## config.mk

```make
export PLATFORM = asap7
export DESIGN_NAME = nco_mash_dsm_chain_flat
export DESIGN_NICKNAME = d
export VERILOG_FILES = /design/src/rtl/nco_mash_dsm_pkg.sv /design/src/rtl/nco_mash_dsm_chain_if.sv /design/src/rtl/nco_mash_dsm_chain_efm_stage.sv /design/src/rtl/nco_mash_dsm_chain.sv /design/src/flat_wrapper.sv
export SDC_FILE = /design/constraint.sdc
export NUM_CORES = 1
export LEC_CHECK = 0
export BUFFER_PORTS_ARGS = -buffer_cell BUFx3_ASAP7_75t_R
export CAP_MARGIN = 10
export CORE_UTILIZATION = 44
export CORNER = BC
export CTS_BUF_LIST = BUFx4_ASAP7_75t_R
export DETAILED_ROUTE_END_ITERATION = 10
export PLACE_DENSITY = 0.69
export SKIP_CTS_REPAIR_TIMING = 1
export SYNTH_ARGS = -nofsm -noshare
export SYNTH_HDL_FRONTEND = slang
export SYNTH_SLANG_ARGS = --single-unit
```

## constraint.sdc

```tcl
# times in ps, capacitances in fF
create_clock -name aclk -period 670 [get_ports aclk]
set_input_delay 134 -clock aclk [delete_from_list [all_inputs] [get_ports aclk]]
set_output_delay 134 -clock aclk [all_outputs]
set_load 10 [all_outputs]
```

## src/rtl/nco_mash_dsm_pkg.sv

```systemverilog
// nco_mash_dsm_pkg: shared widths, saturation helper and sine-table generator
// for the NCO -> MASH 1-1 -> second-order delta-sigma signal chain.
package nco_mash_dsm_pkg;

   localparam int unsigned WIDTH          = 16;
   localparam int unsigned DAC_BW         = 7;
   localparam int unsigned LUT_DEPTH      = 256;
   localparam int unsigned LUT_IDX_W      = $clog2(LUT_DEPTH);
   localparam int unsigned ACC_FRAC_WIDTH = 24;
   localparam int unsigned ACC_WIDTH      = LUT_IDX_W + ACC_FRAC_WIDTH;
   localparam int unsigned MASH_FRAC_W    = WIDTH - DAC_BW;
   localparam int unsigned DSM_INT_W      = 12;

   localparam int LUT_AMPL = 32767;
   localparam int MASH_MAX = (1 <<< (DAC_BW - 1)) - 1;
   localparam int MASH_MIN = -(1 <<< (DAC_BW - 1));
   localparam int DSM_FB   = 1 <<< (DAC_BW - 1);
   localparam int DSM_MAX  = (1 <<< (DSM_INT_W - 1)) - 1;
   localparam int DSM_MIN  = -(1 <<< (DSM_INT_W - 1));

   // pi in Q30 fixed point, used by the elaboration-time sine generator
   localparam longint PI_Q30 = 64'sd3373259426;

   function automatic int sat_int(input int v, input int lo, input int hi);
      if (v < lo) return lo;
      if (v > hi) return hi;
      return v;
   endfunction

   // round(LUT_AMPL * sin(2*pi*k/LUT_DEPTH)); evaluated only with constant k.
   // First-quadrant Taylor series in Q30, folded by half-wave symmetry.
   function automatic logic signed [WIDTH-1:0] lut_entry(input int unsigned k);
      int unsigned r;
      longint      x;
      longint      term;
      longint      s;
      longint      scaled;
      r = k % (LUT_DEPTH / 2);
      if (r > LUT_DEPTH / 4) r = LUT_DEPTH / 2 - r;
      x    = (longint'(r) * PI_Q30) / longint'(LUT_DEPTH / 2);
      term = x;
      s    = x;
      for (int unsigned n = 1; n <= 7; n++) begin
         term = (term * x) >>> 30;
         term = (term * x) >>> 30;
         term = -term / longint'((2 * n) * (2 * n + 1));
         s    = s + term;
      end
      scaled = (longint'(LUT_AMPL) * s + (longint'(1) <<< 29)) >>> 30;
      if (k >= LUT_DEPTH / 2) scaled = -scaled;
      return WIDTH'(scaled);
   endfunction

endpackage

```

## src/rtl/nco_mash_dsm_chain_if.sv

```systemverilog
// nco_mash_dsm_chain_if: control inputs and the three tapped AXI-Stream-style
// stage outputs of the NCO/MASH/DSM chain.
interface nco_mash_dsm_chain_if;
   import nco_mash_dsm_pkg::*;

   logic        [ACC_WIDTH-1:0] phase_shift;
   logic        [ACC_WIDTH-1:0] s_axis_data_tdata;
   logic                        s_axis_data_tvalid;
   logic                        s_axis_data_tready;
   logic signed [WIDTH-1:0]     m_axis_nco_tdata;
   logic                        m_axis_nco_tvalid;
   logic signed [DAC_BW-1:0]    m_axis_mash_tdata;
   logic                        m_axis_mash_tvalid;
   logic                        m_axis_dsm_tdata;
   logic                        m_axis_dsm_tvalid;

   modport master (
      output phase_shift, s_axis_data_tdata, s_axis_data_tvalid,
      input  s_axis_data_tready,
      input  m_axis_nco_tdata, m_axis_nco_tvalid,
      input  m_axis_mash_tdata, m_axis_mash_tvalid,
      input  m_axis_dsm_tdata, m_axis_dsm_tvalid
   );

   modport slave (
      input  phase_shift, s_axis_data_tdata, s_axis_data_tvalid,
      output s_axis_data_tready,
      output m_axis_nco_tdata, m_axis_nco_tvalid,
      output m_axis_mash_tdata, m_axis_mash_tvalid,
      output m_axis_dsm_tdata, m_axis_dsm_tvalid
   );

endinterface

```

## src/rtl/nco_mash_dsm_chain_efm_stage.sv

```systemverilog
// efm_stage: first-order error-feedback modulator (wrapping accumulator with
// carry out). Two instances in series form the MASH 1-1 requantiser.
module efm_stage
   import nco_mash_dsm_pkg::*;
(
   input  logic                   aclk,
   input  logic                   arst,
   input  logic                   en,
   input  logic [MASH_FRAC_W-1:0] din,
   output logic [MASH_FRAC_W-1:0] acc_next,
   output logic                   carry
);

   logic [MASH_FRAC_W-1:0] acc;

   // wrapped sum and carry of the accumulator plus the incoming fraction
   always_comb begin
      {carry, acc_next} = {1'b0, acc} + {1'b0, din};
   end

   // accumulator register, advances only on valid samples
   always_ff @(posedge aclk) begin
      if (arst)    acc <= '0;
      else if (en) acc <= acc_next;
   end

endmodule

```

## src/rtl/nco_mash_dsm_chain.sv

```systemverilog
// nco_mash_dsm_chain: 32-bit phase-accumulating sine NCO -> MASH 1-1 (16->7 bit)
// -> second-order 1-bit delta-sigma modulator, one register per stage.
// Define NCO_MASH_DSM_DSM_EN to build the DSM stage; otherwise its outputs are 0.
module nco_mash_dsm_chain
   import nco_mash_dsm_pkg::*;
(
   input  logic                       aclk,
   input  logic                       arst,
   nco_mash_dsm_chain_if.slave        bus
);

   // ---------------------------------------------------------------- NCO
   logic signed [WIDTH-1:0]     sine_lut [LUT_DEPTH];
   logic        [ACC_WIDTH-1:0] acc;
   logic        [LUT_IDX_W-1:0] lut_idx;
   logic signed [WIDTH-1:0]     nco_tdata;
   logic                        nco_tvalid;

   for (genvar g = 0; g < LUT_DEPTH; g++) begin : g_lut
      localparam logic signed [WIDTH-1:0] ENTRY = lut_entry(g);
      assign sine_lut[g] = ENTRY;
   end

   // table index from the offset phase (pre-update accumulator)
   always_comb begin
      lut_idx = LUT_IDX_W'((acc + bus.phase_shift) >> ACC_FRAC_WIDTH);
   end

   // phase accumulator and sample register, advancing on step valid
   always_ff @(posedge aclk) begin
      if (arst) begin
         acc        <= '0;
         nco_tdata  <= '0;
         nco_tvalid <= 1'b0;
      end else begin
         nco_tvalid <= bus.s_axis_data_tvalid;
         if (bus.s_axis_data_tvalid) begin
            acc       <= acc + bus.s_axis_data_tdata;
            nco_tdata <= sine_lut[lut_idx];
         end
      end
   end

   // --------------------------------------------------------------- MASH
   logic signed [WIDTH-1:0]       mash_x;
   logic signed [DAC_BW-1:0]      mash_m;
   logic        [MASH_FRAC_W-1:0] mash_f;
   logic        [MASH_FRAC_W-1:0] a1_next;
   logic        [MASH_FRAC_W-1:0] a2_next;
   logic                          c1;
   logic                          c2;
   logic                          c2_d;
   logic signed [DAC_BW-1:0]      mash_y;
   logic signed [DAC_BW-1:0]      mash_tdata;
   logic                          mash_tvalid;
   logic                          unused_a2;

   // halve the sample for headroom, split into coarse integer and fraction
   always_comb begin
      mash_x = nco_tdata >>> 1;
      mash_m = mash_x[WIDTH-1 -: DAC_BW];
      mash_f = mash_x[MASH_FRAC_W-1:0];
   end

   efm_stage u_efm1 (
      .aclk     (aclk),
      .arst     (arst),
      .en       (nco_tvalid),
      .din      (mash_f),
      .acc_next (a1_next),
      .carry    (c1)
   );

   efm_stage u_efm2 (
      .aclk     (aclk),
      .arst     (arst),
      .en       (nco_tvalid),
      .din      (a1_next),
      .acc_next (a2_next),
      .carry    (c2)
   );

   // second stage only contributes its carry; its sum stays internal
   always_comb begin
      unused_a2 = ^a2_next;
   end

   // MASH 1-1 recombination y = m + c1 + c2 - c2_d, clipped to the DAC range
   always_comb begin
      mash_y = DAC_BW'(sat_int(int'(mash_m) + int'(c1) + int'(c2) - int'(c2_d),
                               MASH_MIN, MASH_MAX));
   end

   // MASH output register and second-stage carry delay
   always_ff @(posedge aclk) begin
      if (arst) begin
         c2_d        <= 1'b0;
         mash_tdata  <= '0;
         mash_tvalid <= 1'b0;
      end else begin
         mash_tvalid <= nco_tvalid;
         if (nco_tvalid) begin
            c2_d       <= c2;
            mash_tdata <= mash_y;
         end
      end
   end

   // ---------------------------------------------------------------- DSM
   logic dsm_tdata;
   logic dsm_tvalid;

`ifdef NCO_MASH_DSM_DSM_EN
   logic signed [DSM_INT_W-1:0] i1;
   logic signed [DSM_INT_W-1:0] i2;
   logic signed [DSM_INT_W-1:0] i1_next;
   logic signed [DSM_INT_W-1:0] i2_next;
   int                          dsm_fb;

   // two saturating integrators with +/-full-scale feedback from the last bit
   always_comb begin
      dsm_fb  = dsm_tdata ? DSM_FB : -DSM_FB;
      i1_next = DSM_INT_W'(sat_int(int'(i1) + int'(mash_tdata) - dsm_fb,
                                   DSM_MIN, DSM_MAX));
      i2_next = DSM_INT_W'(sat_int(int'(i2) + int'(i1_next) - dsm_fb,
                                   DSM_MIN, DSM_MAX));
   end

   // integrator state and output bit, advancing on MASH valid
   always_ff @(posedge aclk) begin
      if (arst) begin
         i1         <= '0;
         i2         <= '0;
         dsm_tdata  <= 1'b0;
         dsm_tvalid <= 1'b0;
      end else begin
         dsm_tvalid <= mash_tvalid;
         if (mash_tvalid) begin
            i1        <= i1_next;
            i2        <= i2_next;
            dsm_tdata <= ~i2_next[DSM_INT_W-1];
         end
      end
   end
`else
   // DSM stage not built: outputs tied low
   always_comb begin
      dsm_tdata  = 1'b0;
      dsm_tvalid = 1'b0;
   end
`endif

   // -------------------------------------------------------------- ports
   // drive the stream interface from the stage registers
   always_comb begin
      bus.s_axis_data_tready = ~arst;
      bus.m_axis_nco_tdata   = nco_tdata;
      bus.m_axis_nco_tvalid  = nco_tvalid;
      bus.m_axis_mash_tdata  = mash_tdata;
      bus.m_axis_mash_tvalid = mash_tvalid;
      bus.m_axis_dsm_tdata   = dsm_tdata;
      bus.m_axis_dsm_tvalid  = dsm_tvalid;
   end

endmodule

```

## src/flat_wrapper.sv

```systemverilog
// flat-port wrapper written by rule: the top's interface ports become plain ports
module nco_mash_dsm_chain_flat import nco_mash_dsm_pkg::*;
  (aclk, arst, bus_phase_shift, bus_s_axis_data_tdata, bus_s_axis_data_tvalid, bus_s_axis_data_tready, bus_m_axis_nco_tdata, bus_m_axis_nco_tvalid, bus_m_axis_mash_tdata, bus_m_axis_mash_tvalid, bus_m_axis_dsm_tdata, bus_m_axis_dsm_tvalid);
  nco_mash_dsm_chain_if bus_i ();
  input  logic aclk;
  input  logic arst;
  input wire logic [$bits(bus_i.phase_shift)-1:0] bus_phase_shift;
  input wire logic [$bits(bus_i.s_axis_data_tdata)-1:0] bus_s_axis_data_tdata;
  input wire logic [$bits(bus_i.s_axis_data_tvalid)-1:0] bus_s_axis_data_tvalid;
  output wire logic [$bits(bus_i.s_axis_data_tready)-1:0] bus_s_axis_data_tready;
  output wire logic [$bits(bus_i.m_axis_nco_tdata)-1:0] bus_m_axis_nco_tdata;
  output wire logic [$bits(bus_i.m_axis_nco_tvalid)-1:0] bus_m_axis_nco_tvalid;
  output wire logic [$bits(bus_i.m_axis_mash_tdata)-1:0] bus_m_axis_mash_tdata;
  output wire logic [$bits(bus_i.m_axis_mash_tvalid)-1:0] bus_m_axis_mash_tvalid;
  output wire logic [$bits(bus_i.m_axis_dsm_tdata)-1:0] bus_m_axis_dsm_tdata;
  output wire logic [$bits(bus_i.m_axis_dsm_tvalid)-1:0] bus_m_axis_dsm_tvalid;
  assign bus_i.phase_shift = bus_phase_shift;
  assign bus_i.s_axis_data_tdata = bus_s_axis_data_tdata;
  assign bus_i.s_axis_data_tvalid = bus_s_axis_data_tvalid;
  assign bus_s_axis_data_tready = bus_i.s_axis_data_tready;
  assign bus_m_axis_nco_tdata = bus_i.m_axis_nco_tdata;
  assign bus_m_axis_nco_tvalid = bus_i.m_axis_nco_tvalid;
  assign bus_m_axis_mash_tdata = bus_i.m_axis_mash_tdata;
  assign bus_m_axis_mash_tvalid = bus_i.m_axis_mash_tvalid;
  assign bus_m_axis_dsm_tdata = bus_i.m_axis_dsm_tdata;
  assign bus_m_axis_dsm_tvalid = bus_i.m_axis_dsm_tvalid;
  nco_mash_dsm_chain u_core (.aclk(aclk), .arst(arst), .bus(bus_i));
endmodule
```

# [Word-level counts from Yosys, hierarchy flattened]
# Memories as Yosys holds them, arrays and structs flattened. A register that Yosys moved wholly into a read port is not among the register bits.
# Cells that the tools add are included.
[totals] out_inout_bits=28 romBits=4096 inputBits=67 reg_bits=60 n_memories=1
[memory_table] name="(no name shown)" words=256 width=16 read_ports=1 rd_clocked_by_memory_dff=1 wr=0 line_no="nco_mash_dsm_chain.sv:39" source="nco_tdata <= sine_lut[lut_idx];"
[op_classes] n_addsub=7 bitwise_logic=2 magnitude_cmp=2 muxes=7
[ops] cell="32-bit adder" count=2
[ops] cell="32-bit by 2-bit adder with 32-bit output" count=1
[ops] cell="32-bit by 7-bit > comparator with 1-bit output, second input constant" count=1
[ops] cell="32-bit by 7-bit < comparator with 1-bit output, second input constant" count=1
[ops] cell="32-bit by 2-bit subtractor with 32-bit output" count=1
[ops] cell="7-bit two-way mux" count=4
[ops] cell="9-bit by 9-bit adder with 10-bit output" count=2
[ops] cell="8-bit NOT with 9-bit output" count=1
[ops] cell="6-bit by 2-bit adder with 7-bit output" count=1
[ops] cell="1-bit two-way mux" count=3
[ops] cell="1-bit NOT" count=1

# [Logic depth before layout (Yosys ltp)]
# Gate-level depths: netlist of run 1.
[logic_depth] depth_word=9 depth_mapped=22 depth_no_buf=22

# [Modules after synthesis]
# From an unflattened synthesis of run 1, not the netlist that was laid out.
[hier_totals] hier_cells=1572 hier_area_um2=179.115
[modules_own_cells] mod="nco_mash_dsm_chain" area_per_inst_um2=150.247 cells_each=1330 instances=1 seq_area_each_um2=16.913
[modules_own_cells] mod="efm_stage" area_per_inst_um2=14.434 cells_each=121 instances=2 seq_area_each_um2=2.624

# [Worst setup path after synthesis of run 1]
# Ideal clock, no wire load.
[synth_timing] path_type="register -> register" startpoint="register u_core.nco_tdata[2] (netlist: u_core.bus.m_axis_nco_tdata[2])" endpoint="register u_core.mash_tdata[6] (netlist: u_core.bus.m_axis_mash_tdata[6])" path_slack_ps=168.3 synth_period_minus_slack_ps=501.7 setup_ps=10.1 t_arrival_ps=491.6 t_required_ps=659.9 stages_incl_launch_ff=21 path_cell_list="DFFHQNx1 -> INVx1 -> FAx1 -> XNOR2x2 -> XNOR2x2 -> FAx1 -> INVx1 -> MAJx2 -> MAJx2 -> MAJx2 -> MAJx2 -> MAJx2 -> INVx1 -> MAJx2 -> FAx1 -> INVx1 -> FAx1 -> OR5x1 -> OA21x2 -> AO21x1 -> OA211x2"
[synth_between] elab_chain_len=9 elab_cells_between_ends=14 classes_between="add/sub (5); order compare (2); mux (7)"
[synth_lines] item="from (decl)" line_no="nco_mash_dsm_chain.sv:16" source="logic signed [WIDTH-1:0] nco_tdata;"
[synth_lines] item="9-bit by 9-bit adder with 10-bit output * (2 in series)" line_no="nco_mash_dsm_chain_efm_stage.sv:18" source="{carry, acc_next} = {1'b0, acc} + {1'b0, din};"
[synth_lines] item="named net u_core.c2" line_no="nco_mash_dsm_chain.sv:51" source="logic c2;"
[synth_lines] item="32-bit by 2-bit adder with 32-bit output *" line_no="nco_mash_dsm_chain.sv:90" source="mash_y = DAC_BW'(sat_int(int'(mash_m) + int'(c1) + int'(c2) - int'(c2_d),"
[synth_lines] item="32-bit by 2-bit subtractor with 32-bit output *" line_no="nco_mash_dsm_chain.sv:90"
[synth_lines] item="32-bit by 7-bit < comparator with 1-bit output / 32-bit by 7-bit > comparator with 1-bit output (equally long branches)" line_no="nco_mash_dsm_pkg.sv:25, nco_mash_dsm_pkg.sv:26"
[synth_lines] item="7-bit two-way mux / 1-bit two-way mux (equally long branches)" line_no="nco_mash_dsm_pkg.sv:25, nco_mash_dsm_pkg.sv:26"
[synth_lines] item="7-bit two-way mux / 1-bit two-way mux (equally long branches)" line_no="nco_mash_dsm_pkg.sv:26" source="if (v > hi) return hi;"
[synth_lines] item="7-bit two-way mux" line_no="nco_mash_dsm_pkg.sv:27" source="return v;"
[synth_lines] item="7-bit two-way mux *" line_no="nco_mash_dsm_pkg.sv:26"
[synth_lines] item="to (signal assigned)" line_no="nco_mash_dsm_chain.sv:104" source="mash_tdata <= mash_y;"
[synth_lines] item="to (decl)" line_no="nco_mash_dsm_chain.sv:54" source="logic signed [DAC_BW-1:0] mash_tdata;"
# Mark *: on every way through the listed nets, which the timed path passes. The rest lies on a longest branch. The select of a mux whose other input is x is not followed.
# A chain may end at the register's enable or synchronous reset.

# [Worst setup path in the final report of run 1]
[layout_timing] startpoint="input bus_phase_shift[13]" endpoint="register u_core.nco_tdata[2] (netlist: u_core.bus.m_axis_nco_tdata[2])"
[layout_between] elab_chain_len=2
[layout_lines] item="from (decl)" line_no="flat_wrapper.sv:7" source="input wire logic [$bits(bus_i.phase_shift)-1:0] bus_phase_shift;"
[layout_lines] item="32-bit adder" line_no="nco_mash_dsm_chain.sv:26" source="lut_idx = LUT_IDX_W'((acc + bus.phase_shift) >> ACC_FRAC_WIDTH);"
[layout_lines] item="8-bit NOT with 9-bit output (not written as such)" line_no="nco_mash_dsm_chain.sv:39"
# Every way passes these cells.

==> flow_summary.ini, run 1 <==
[min_path]
worstHoldEndpoint = u_core.bus.m_axis_nco_tdata[0]
worstHoldStart = u_core.bus.m_axis_nco_tdata[0]
hold_class = reg -> reg
hold_path_depth = 2

[place]
place.port_buffers = 92
place_hpwl_mm = 3.10
pre_cts_ws_ps = 107
place.gp.congestion = 0.644

[clocking]
cts_sinks = 76
cts_tree = done
clk_latency_ps = 52
ctsRootBufferMaster = BUFx4
clkTransAtPathRegs_ps = 20
numCtsBuffers = 9
htree_num_levels = 3
clockBufferDepth = 2

[sta]
period_needed_ps = 517
finalSetupTns_ps = 0
slew_headroom_pct = 47.1
drv_slew = 0
timing.final.ws_setup_ps = 153
holdWs_ps = 45.0
skew_ps = 4.28
fin_crit_sh_pct = 77.2
setup_viol_count_final = 0
finalHoldViolCount = 0
max_freq_mhz = 1930
rsz0062_at_grt = false
tightest_slew_ps = 169

[grt]
overflow = 0
grt_start_max_net_pins = 56
grt_use_total_pct = 11.4
grt_pass1_vias = 11900
grt_pass1_wl_mm = 6.37

[critical_path]
start_kind = input port
reg2regPathDepth = 22
criticalPathCategory = in -> reg
r2r-end = u_core.bus.m_axis_mash_tdata[4]
crit_slowest_cell = XOR2x2
r2r-start = u_core.bus.m_axis_nco_tdata[1]
cp_data_arrival_time_ps = 555
slowest_delay_ps = 51
worst-path-max-fanout = 40
endpoint_kind = register
critical_path.cell_chain = BUFx3, XNOR2x2, AND2x2, OA211x2, OR3x1, AO21x1, AO211x2, XOR2x2, AND2x2, NOR2x1, NOR2x1, AO32x1, AO22x1, OR3x1, OA21x2, AOI211x1
rrSetupSlack_ps = 161
required_ps = 708

[layout]
layout_common_cells = AO21x1 (140), AND2x2 (111), XNOR2x2 (109)
diodes = 0
layout_commonest_cell = AO21x1
nets = 1476
drive_gt1_share_pct = 45.3
syn_to_final_growth_pct = 5.13

[floorplanning]
die_w_um = 21.0
io_pins = 95
num_rows = 70
start_util_pct = 44.3
fp.dieH_um = 21.0
core-area_sq_um = 358
dieArea_sq_um = 440

[synthesis]
yosysUniqueCellTypes = 44
yosys_warnings = 1
yosysSeqAreaShare_pct = 14.0
ys_seq_elements = 76
syn-cell-area_sq_um = 159
async_reset_ff_share_pct = 0
synthCells = 1380
synth.avg_cell_area_sq_um = 0.115
synthFlopType = DFFHQNx1

[pwr]
cellPowerDensity_nw_per_um2 = 9690
p_leak_nw = 116
peakVddDrop_v = 0.00292

[drt]
wl_per_cell_um = 2.73
vias_per_cell = 8.97
drt-pass1-iter-count = 4
via_count = 13900
drc = 0
wl_mm = 4.22
drtIter0Drc = 482
antenna_left = 0

[run]
maxCapViolations = 0

[run_status]
outcome = finished, final reports clean
==> cells in the mapped netlist, types with 55 or more instances <==
| cell type | instances | share of area [%] |
|---|---|---|
| AND2x2 | 111 | 6.1 |
| BUFx2 | 85 | 3.9 |
| OA21x2 | 66 | 4.2 |
| MAJx2 | 55 | 4.5 |
| XNOR2x2 | 109 | 11 |
| AO21x1 | 140 | 7.7 |
| INVx1 | 93 | 2.6 |
| AND3x1 | 77 | 4.2 |
| OA211x2 | 96 | 7.1 |
| NAND2x1 | 88 | 4.9 |
| OR3x1 | 61 | 3.4 |
| DFFHQNx1 | 76 | 14 |
==> worst max-delay path by stage <==
stage                                        start                              end  slack [ps]  depth (start not counted)
finish                         bus_phase_shift[13]   u_core.bus.m_axis_nco_tdata[2]         153                         16
global route        u_core.bus.m_axis_nco_tdata[1]  u_core.bus.m_axis_mash_tdata[4]         140                         22
CTS                 u_core.bus.m_axis_nco_tdata[1]  u_core.bus.m_axis_mash_tdata[4]         163                         22
detailed placement             bus_phase_shift[13]   u_core.bus.m_axis_nco_tdata[4]         107                         17
global placement                bus_phase_shift[3]   u_core.bus.m_axis_nco_tdata[4]         106                         16
floorplan           u_core.bus.m_axis_nco_tdata[2]  u_core.bus.m_axis_mash_tdata[6]         168                         20
==> state kept, by name, indices dropped and copies added (netlist names) <==
signal and flops:
u_core.bus.m_axis_mash_tvalid 1, u_core.bus.m_axis_mash_tdata 7, u_core.acc 32, u_core.bus.m_axis_nco_tdata 16, u_core.u_efm2.acc 9, u_core.bus.m_axis_nco_tvalid 1, u_core.c2_d 1, u_core.u_efm1.acc 9
==> kinds of logic (layout without fill, tap and decap cells) <==
kind of cell	after synthesis	count (layout)	synth area share, %
fa+ha+maj	62	62	5.45
simple gates	420	420	23.7
other cells	1	2	0.0276
buf+inv	194	220	7.33
xor+xnor	133	133	13.5
compound gates	494	494	36.0
flops	76	76	14.0
==> where the power goes <==
| part | switching, mW | total [mW] | internal (mW) |
|---|---|---|---|
| sequential | 0.0440 | 0.260 | 0.216 |
| clock | 0.0754 | 0.118 | 0.0424 |
| combinational | 0.649 | 1.24 | 0.588 |
==> metrics by stage <==
step | power, mW | instances | util (%) | instance area, sq um
after global placement | 1.48 | 1531 | 46.0 | 165
after detailed placement | 1.48 | 1531 | 46.0 | 165
final | 1.62 | 1547 | 46.6 | 167
after floorplan | 1.34 | 1381 | - | 159
after global routing | 1.65 | 1547 | 46.6 | 167
after CTS | 1.59 | 1547 | 46.6 | 167
==> worst max-delay path: cells and delay by family <==
family,cells,cell delay [ps]
AND/OR/NAND/NOR,6,149
AO/OA/AOI/OAI,7,154
buffers and inverters,1,13
XOR/XNOR,2,77
==> layout make-up <==
cell class | count | area [sq um]
clock inverters | 6 | 0.787
repair buffers | 107 | 9.54
fillers | 1856 | 191
clock buffers | 10 | 1.02
flip-flops and latches | 76 | 22.2
tie cells | 2 | 0.0875
inverters | 97 | 4.30
multi-input cells | 1109 | 125
well taps | 140 | 4.08
==> metal layers <==
layer  global-route usage (%)  vias to the layer above  wire (um)
M5                       3.52                       10        178
M2                       26.8                     7421       1470
M6                          0                        0          4
M3                       21.9                     1227       1950
M7                          0                        -          0
M4                       3.28                      189        616
M1                          -                     5035          -
No activity file was read; power rests on OpenSTA's default activity.
==> run 2: changes to the inputs <==
--- a/config.mk
+++ b/config.mk
@@ -11,7 +11,7 @@
 export CORNER = BC
 export CTS_BUF_LIST = BUFx4_ASAP7_75t_R
 export DETAILED_ROUTE_END_ITERATION = 10
-export PLACE_DENSITY = 0.69
+export PLACE_DENSITY = 0.72
 export SKIP_CTS_REPAIR_TIMING = 1
 export SYNTH_ARGS = -nofsm -noshare
 export SYNTH_HDL_FRONTEND = slang
==> constraint.sdc (replaced) <==
# times in ps, capacitances in fF
create_clock -name aclk -period 470 [get_ports aclk]
set_input_delay 94 -clock aclk [delete_from_list [all_inputs] [get_ports aclk]]
set_output_delay 94 -clock aclk [all_outputs]
set_load 10 [all_outputs]
==> run 2 against run 1 <==
Hold slack gained 0.42 ps. Clock-buffer cell count shrank 1. Sequential power grew 42%. Critical path depth grew 6. Clock skew grew 0.79 ps. Combinational power grew 61%. Non-clock buffer count grew 146. Cell area grew 8.4%. Routed wire length grew 6.4%. Critical endpoint is now u_core.bus.m_axis_mash_tdata[4]. Largest cell class unchanged. Largest power group unchanged.
==> flow_summary.ini, run 2 (synthesized netlist as in run 1, its figures left out) <==
[grt]
grt_start_max_net_pins = 55
grt_pass1_vias = 12700
overflow = 0
grt_use_total_pct = 12.0
grt_pass1_wl_mm = 6.74

[place]
place_hpwl_mm = 3.48
place.port_buffers = 92
place.gp.congestion = 0.675

[critical_path]
criticalPathCategory = reg -> reg
endpoint_kind = register
crit_top_cell = MAJx2
crit_slowest_cell = DFFHQNx1
critical_path.cell_chain = OR2x2, INVx2, FAx1, XNOR2x2, XNOR2x2, FAx1, INVx1, MAJx2, MAJx2, MAJx2, MAJx2, MAJx2, INVx2, MAJx2, FAx1, INVx1, FAx1, OR4x1, INVx1, AO21x1, XNOR2x2, AOI21x1
cp_data_arrival_time_ps = 507
worst-path-max-fanout = 5
start_kind = register
slowest_delay_ps = 41
required_ps = 508

[clocking]
clk_latency_ps = 51
ctsRootBufferMaster = BUFx4
numCtsBuffers = 9
clkTransAtPathRegs_ps = 23
clockBufferDepth = 2
cts_sinks = 76
htree_num_levels = 3
cts_tree = done

[floorplanning]
start_util_pct = 44.3
fp.dieH_um = 21.0
core-area_sq_um = 358
io_pins = 95
dieArea_sq_um = 440
die_w_um = 21.0
num_rows = 70

[drt]
drc = 0
via_count = 14600
vias_per_cell = 8.61
wl_per_cell_um = 2.65
drtIter0Drc = 425
antenna_left = 0
wl_mm = 4.49
drt-pass1-iter-count = 4

[sta]
fin_crit_sh_pct = 99.9
period_needed_ps = 470
drv_slew = 0
slew_headroom_pct = 48.0
finalHoldViolCount = 0
setup_viol_count_final = 0
max_freq_mhz = 2130
skew_ps = 5.08
rsz0062_at_grt = true
holdWs_ps = 45.5
tightest_slew_ps = 166

[layout]
num-fill-cells = 1836
syn_to_final_growth_pct = 14.0
drive_gt1_share_pct = 50.7
top_register = u_core.acc
nets = 1622
largest_register_ffs = 32
diodes = 0
layout_commonest_cell = BUFx3
layout_common_cells = BUFx3 (229), AO21x1 (140), AND2x2 (111)

[pwr]
peakVddDrop_v = 0.00371
p_leak_nw = 129
total_power_mw = 2.53
cellPowerDensity_nw_per_um2 = 14000

[run_status]
outcome = finished, final reports clean

[min_path]
hold_class = reg -> reg

[run]
maxCapViolations = 0
==> run 2: changes by cell type in the layout (fill, tap and decap cells not counted), moves of 3 or more <==
| cell | delta |
|---|---|
| BUFx3 | +125 |
| BUFx6f | +21 |
| INVx1 | -3 |
| INVx2 | +5 |
==> run 2: final cells by class <==
class | count | area (sq um) | area share [%]
Multi-Input combinational cell | 1109 | 125 | 69.0
Timing Repair Buffer | 253 | 23.5 | 13.0
Sequential cell | 76 | 22.2 | 12.3
Inverter | 97 | 4.34 | 2.40
Tap cell | 140 | 4.08 | 2.26
Clock buffer | 9 | 0.919 | 0.508
Clock inverter | 7 | 0.846 | 0.468
Tie cell | 2 | 0.0875 | 0.0484
==> run 2: metrics by stage <==
step,setup TNS (ps),worst slack (ps),util [%],cell area (sq um),std cells
2_1_floorplan,-24.8,-10.9,-,159,1381
3_3_place_gp,-31.3,-11.0,49.8,178,1669
3_5_place_dp,-53.5,-13.4,49.8,178,1669
4_1_cts,-3.87,-3.87,50.3,180,1685
5_1_grt,-30.7,-13.8,50.5,181,1693
6_report,0,0.480,50.5,181,1693
==> run 2: critical path: cells and delay by family, from the launching register on <==
kind	cells	cell delay, ps
fa+ha+maj	10	211
xor+xnor	3	80
simple gates	2	52
buf+inv	5	48
flops	1	41
compound gates	2	21
==> run 2: metal layers <==
metal / GRT usage (%) / vias up / wire length (um)
M1: - / 5325 / -
M2: 27.9 / 7701 / 1520
M3: 23.8 / 1385 / 2110
M4: 3.86 / 172 / 685
M5: 3.16 / 0 / 174
M6: 0 / 0 / 0
M7: 0 / - / 0
==> run 2: path summary, 6_finish.rpt <==
kind                            slack (ps)                            from                         endpoint  depth (start not counted)
worst max-delay path                   0.5  u_core.bus.m_axis_nco_tdata[1]  u_core.bus.m_axis_mash_tdata[4]                         22
worst min-delay path                    45  u_core.bus.m_axis_nco_tdata[0]   u_core.bus.m_axis_nco_tdata[0]                          2
worst max register to register         0.5  u_core.bus.m_axis_nco_tdata[1]  u_core.bus.m_axis_mash_tdata[4]                         22
worst min register to register          45  u_core.bus.m_axis_nco_tdata[0]   u_core.bus.m_axis_nco_tdata[0]                          2
==> run 2: where the power goes <==
group / internal, mW / switching [mW] / total (mW)
Combinational: 1.01 / 0.990 / 2.00
Clock: 0.0561 / 0.105 / 0.161
Sequential: 0.308 / 0.0604 / 0.368
==> run 3: changes to the inputs <==
==> constraint.sdc (replaced) <==
# times in ps, capacitances in fF
create_clock -name aclk -period 470 [get_ports aclk]
set_input_delay 70.5 -clock aclk [delete_from_list [all_inputs] [get_ports aclk]]
set_output_delay 70.5 -clock aclk [all_outputs]
set_load 10 [all_outputs]
==> run 3 against run 2 <==
Clock skew shrank 0.59 ps. Combinational power is 6% lower. Maximum frequency up 0.39%. Hold slack got worse by 13 ps. Critical path type unchanged. Largest cell class unchanged.
==> flow_summary.ini, run 3 (synthesized netlist as in run 1, its figures left out) <==
[sta]
skew_ps = 4.49
finalSetupTns_ps = 0
finalHoldViolCount = 0
tightest_slew_ps = 209
rsz0062_at_grt = true
fin_crit_sh_pct = 99.5
drv_slew = 0
slew_headroom_pct = 34.8
period_needed_ps = 468
max_freq_mhz = 2140
setup_viol_count_final = 0

[place]
place_hpwl_mm = 3.33
place.port_buffers = 92
place.gp.congestion = 0.683
dp.cells = 1600

[critical_path]
endpoint_kind = register
cp_data_arrival_time_ps = 511
slowest_delay_ps = 41
worst-path-max-fanout = 5
criticalPathCategory = reg -> reg
crit_family = adder cells
critical_path.cell_chain = OR2x2, INVx2, FAx1, INVx1, FAx1, FAx1, INVx1, MAJx2, MAJx2, MAJx2, MAJx2, MAJx2, INVx1, MAJx2, FAx1, INVx1, FAx1, BUFx3, XNOR2x2, XNOR2x2, AO21x1, AND2x2
crit_buf_inv = 6
start_kind = register
crit_slowest_cell = DFFHQNx1
crit_top_cell = MAJx2
required_ps = 513

[floorplanning]
io_pins = 95
start_util_pct = 44.3
num_rows = 70
fp.dieH_um = 21.0
die_w_um = 21.0
dieArea_sq_um = 440
core-area_sq_um = 358

[pwr]
p_leak_nw = 123
peakVddDrop_v = 0.00437
total_power_mw = 2.42
cellPowerDensity_nw_per_um2 = 13900

[layout]
top_register = u_core.acc
largest_register_ffs = 32
nets = 1553
diodes = 0
layout_commonest_cell = BUFx3
fin_cells = 1624
syn_to_final_growth_pct = 9.72
drive_gt1_share_pct = 48.3
layout_common_cells = BUFx3 (168), AO21x1 (140), AND2x2 (111)
num-fill-cells = 1837

[min_path]
hold_class = in -> reg

[grt]
grt_pass1_vias = 12400
grt_pass1_wl_mm = 6.58
grt_use_total_pct = 11.7
overflow = 0
grt_start_max_net_pins = 51

[clocking]
clk_latency_ps = 51
htree_num_levels = 3
cts_tree = done
clockBufferDepth = 2
numCtsBuffers = 9
clkTransAtPathRegs_ps = 22
ctsRootBufferMaster = BUFx4
cts_sinks = 76

[drt]
wl_mm = 4.35
drtIter0Drc = 503
antenna_left = 0
drc = 0
via_count = 14100
vias_per_cell = 8.70
wl_per_cell_um = 2.68
drt-pass1-iter-count = 7

[run]
maxCapViolations = 0

[run_status]
outcome = finished, final reports clean
==> run 3: cell types whose count changed in the layout (fill, tap and decap cells not counted), sizes merged <==
cell and delta:
BUF -69, INV +1, CKINVDC -1
==> run 3: layout make-up <==
class,count,area [sq um],share of cell area [%]
Multi-Input combinational cell,1109,125,71.7
Clock inverter,7,0.642,0.369
Timing Repair Buffer,184,17.0,9.78
Sequential cell,76,22.2,12.7
Inverter,97,4.33,2.49
Tie cell,2,0.0875,0.0503
Tap cell,140,4.08,2.35
Clock buffer,9,0.919,0.528
==> run 3: metrics by stage <==
step | cell area (sq um) | util (%) | setup WS (ps) | hold slack [ps]
2_1_floorplan | 159 | - | -10.9 | 44.1
3_3_place_gp | 172 | 48.0 | 5.63 | 43.6
3_5_place_dp | 172 | 48.0 | -1.32 | 44.2
4_1_cts | 173 | 48.4 | -2.65 | 30.5
5_1_grt | 174 | 48.6 | -11.2 | 30.3
6_report | 174 | 48.6 | 2.29 | 32.6
==> run 3: path summary, 6_finish.rpt <==
path | startpoint | end | slack (ps) | cells after the start
setup / recovery | u_core.bus.m_axis_nco_tdata[1] | u_core.bus.m_axis_mash_tdata[2] | 2 | 22
hold / removal | arst | u_core.bus.m_axis_nco_tdata[1] | 33 | 2
setup reg to reg | u_core.bus.m_axis_nco_tdata[1] | u_core.bus.m_axis_mash_tdata[2] | 2 | 22
hold reg to reg | u_core.bus.m_axis_nco_tdata[0] | u_core.bus.m_axis_nco_tdata[0] | 45 | 2
==> run 3: power by group <==
part	switching, mW	leakage (nW)	total [mW]	internal [mW]
Combinational	0.959	110	1.89	0.928
Clock	0.105	1.17	0.161	0.0561
Sequential	0.0605	12.3	0.368	0.308
Total	1.12	123	2.42	1.29
==> run 3: routing by layer <==
layer / vias to the layer above / global-route usage [%] / wire [um]
M7: - / 0.0772 / 2
M6: 2 / 0.0144 / 1
M5: 4 / 4.02 / 265
M4: 243 / 3.12 / 721
M3: 1440 / 22.6 / 1970
M2: 7247 / 27.6 / 1400
M1: 5187 / - / -
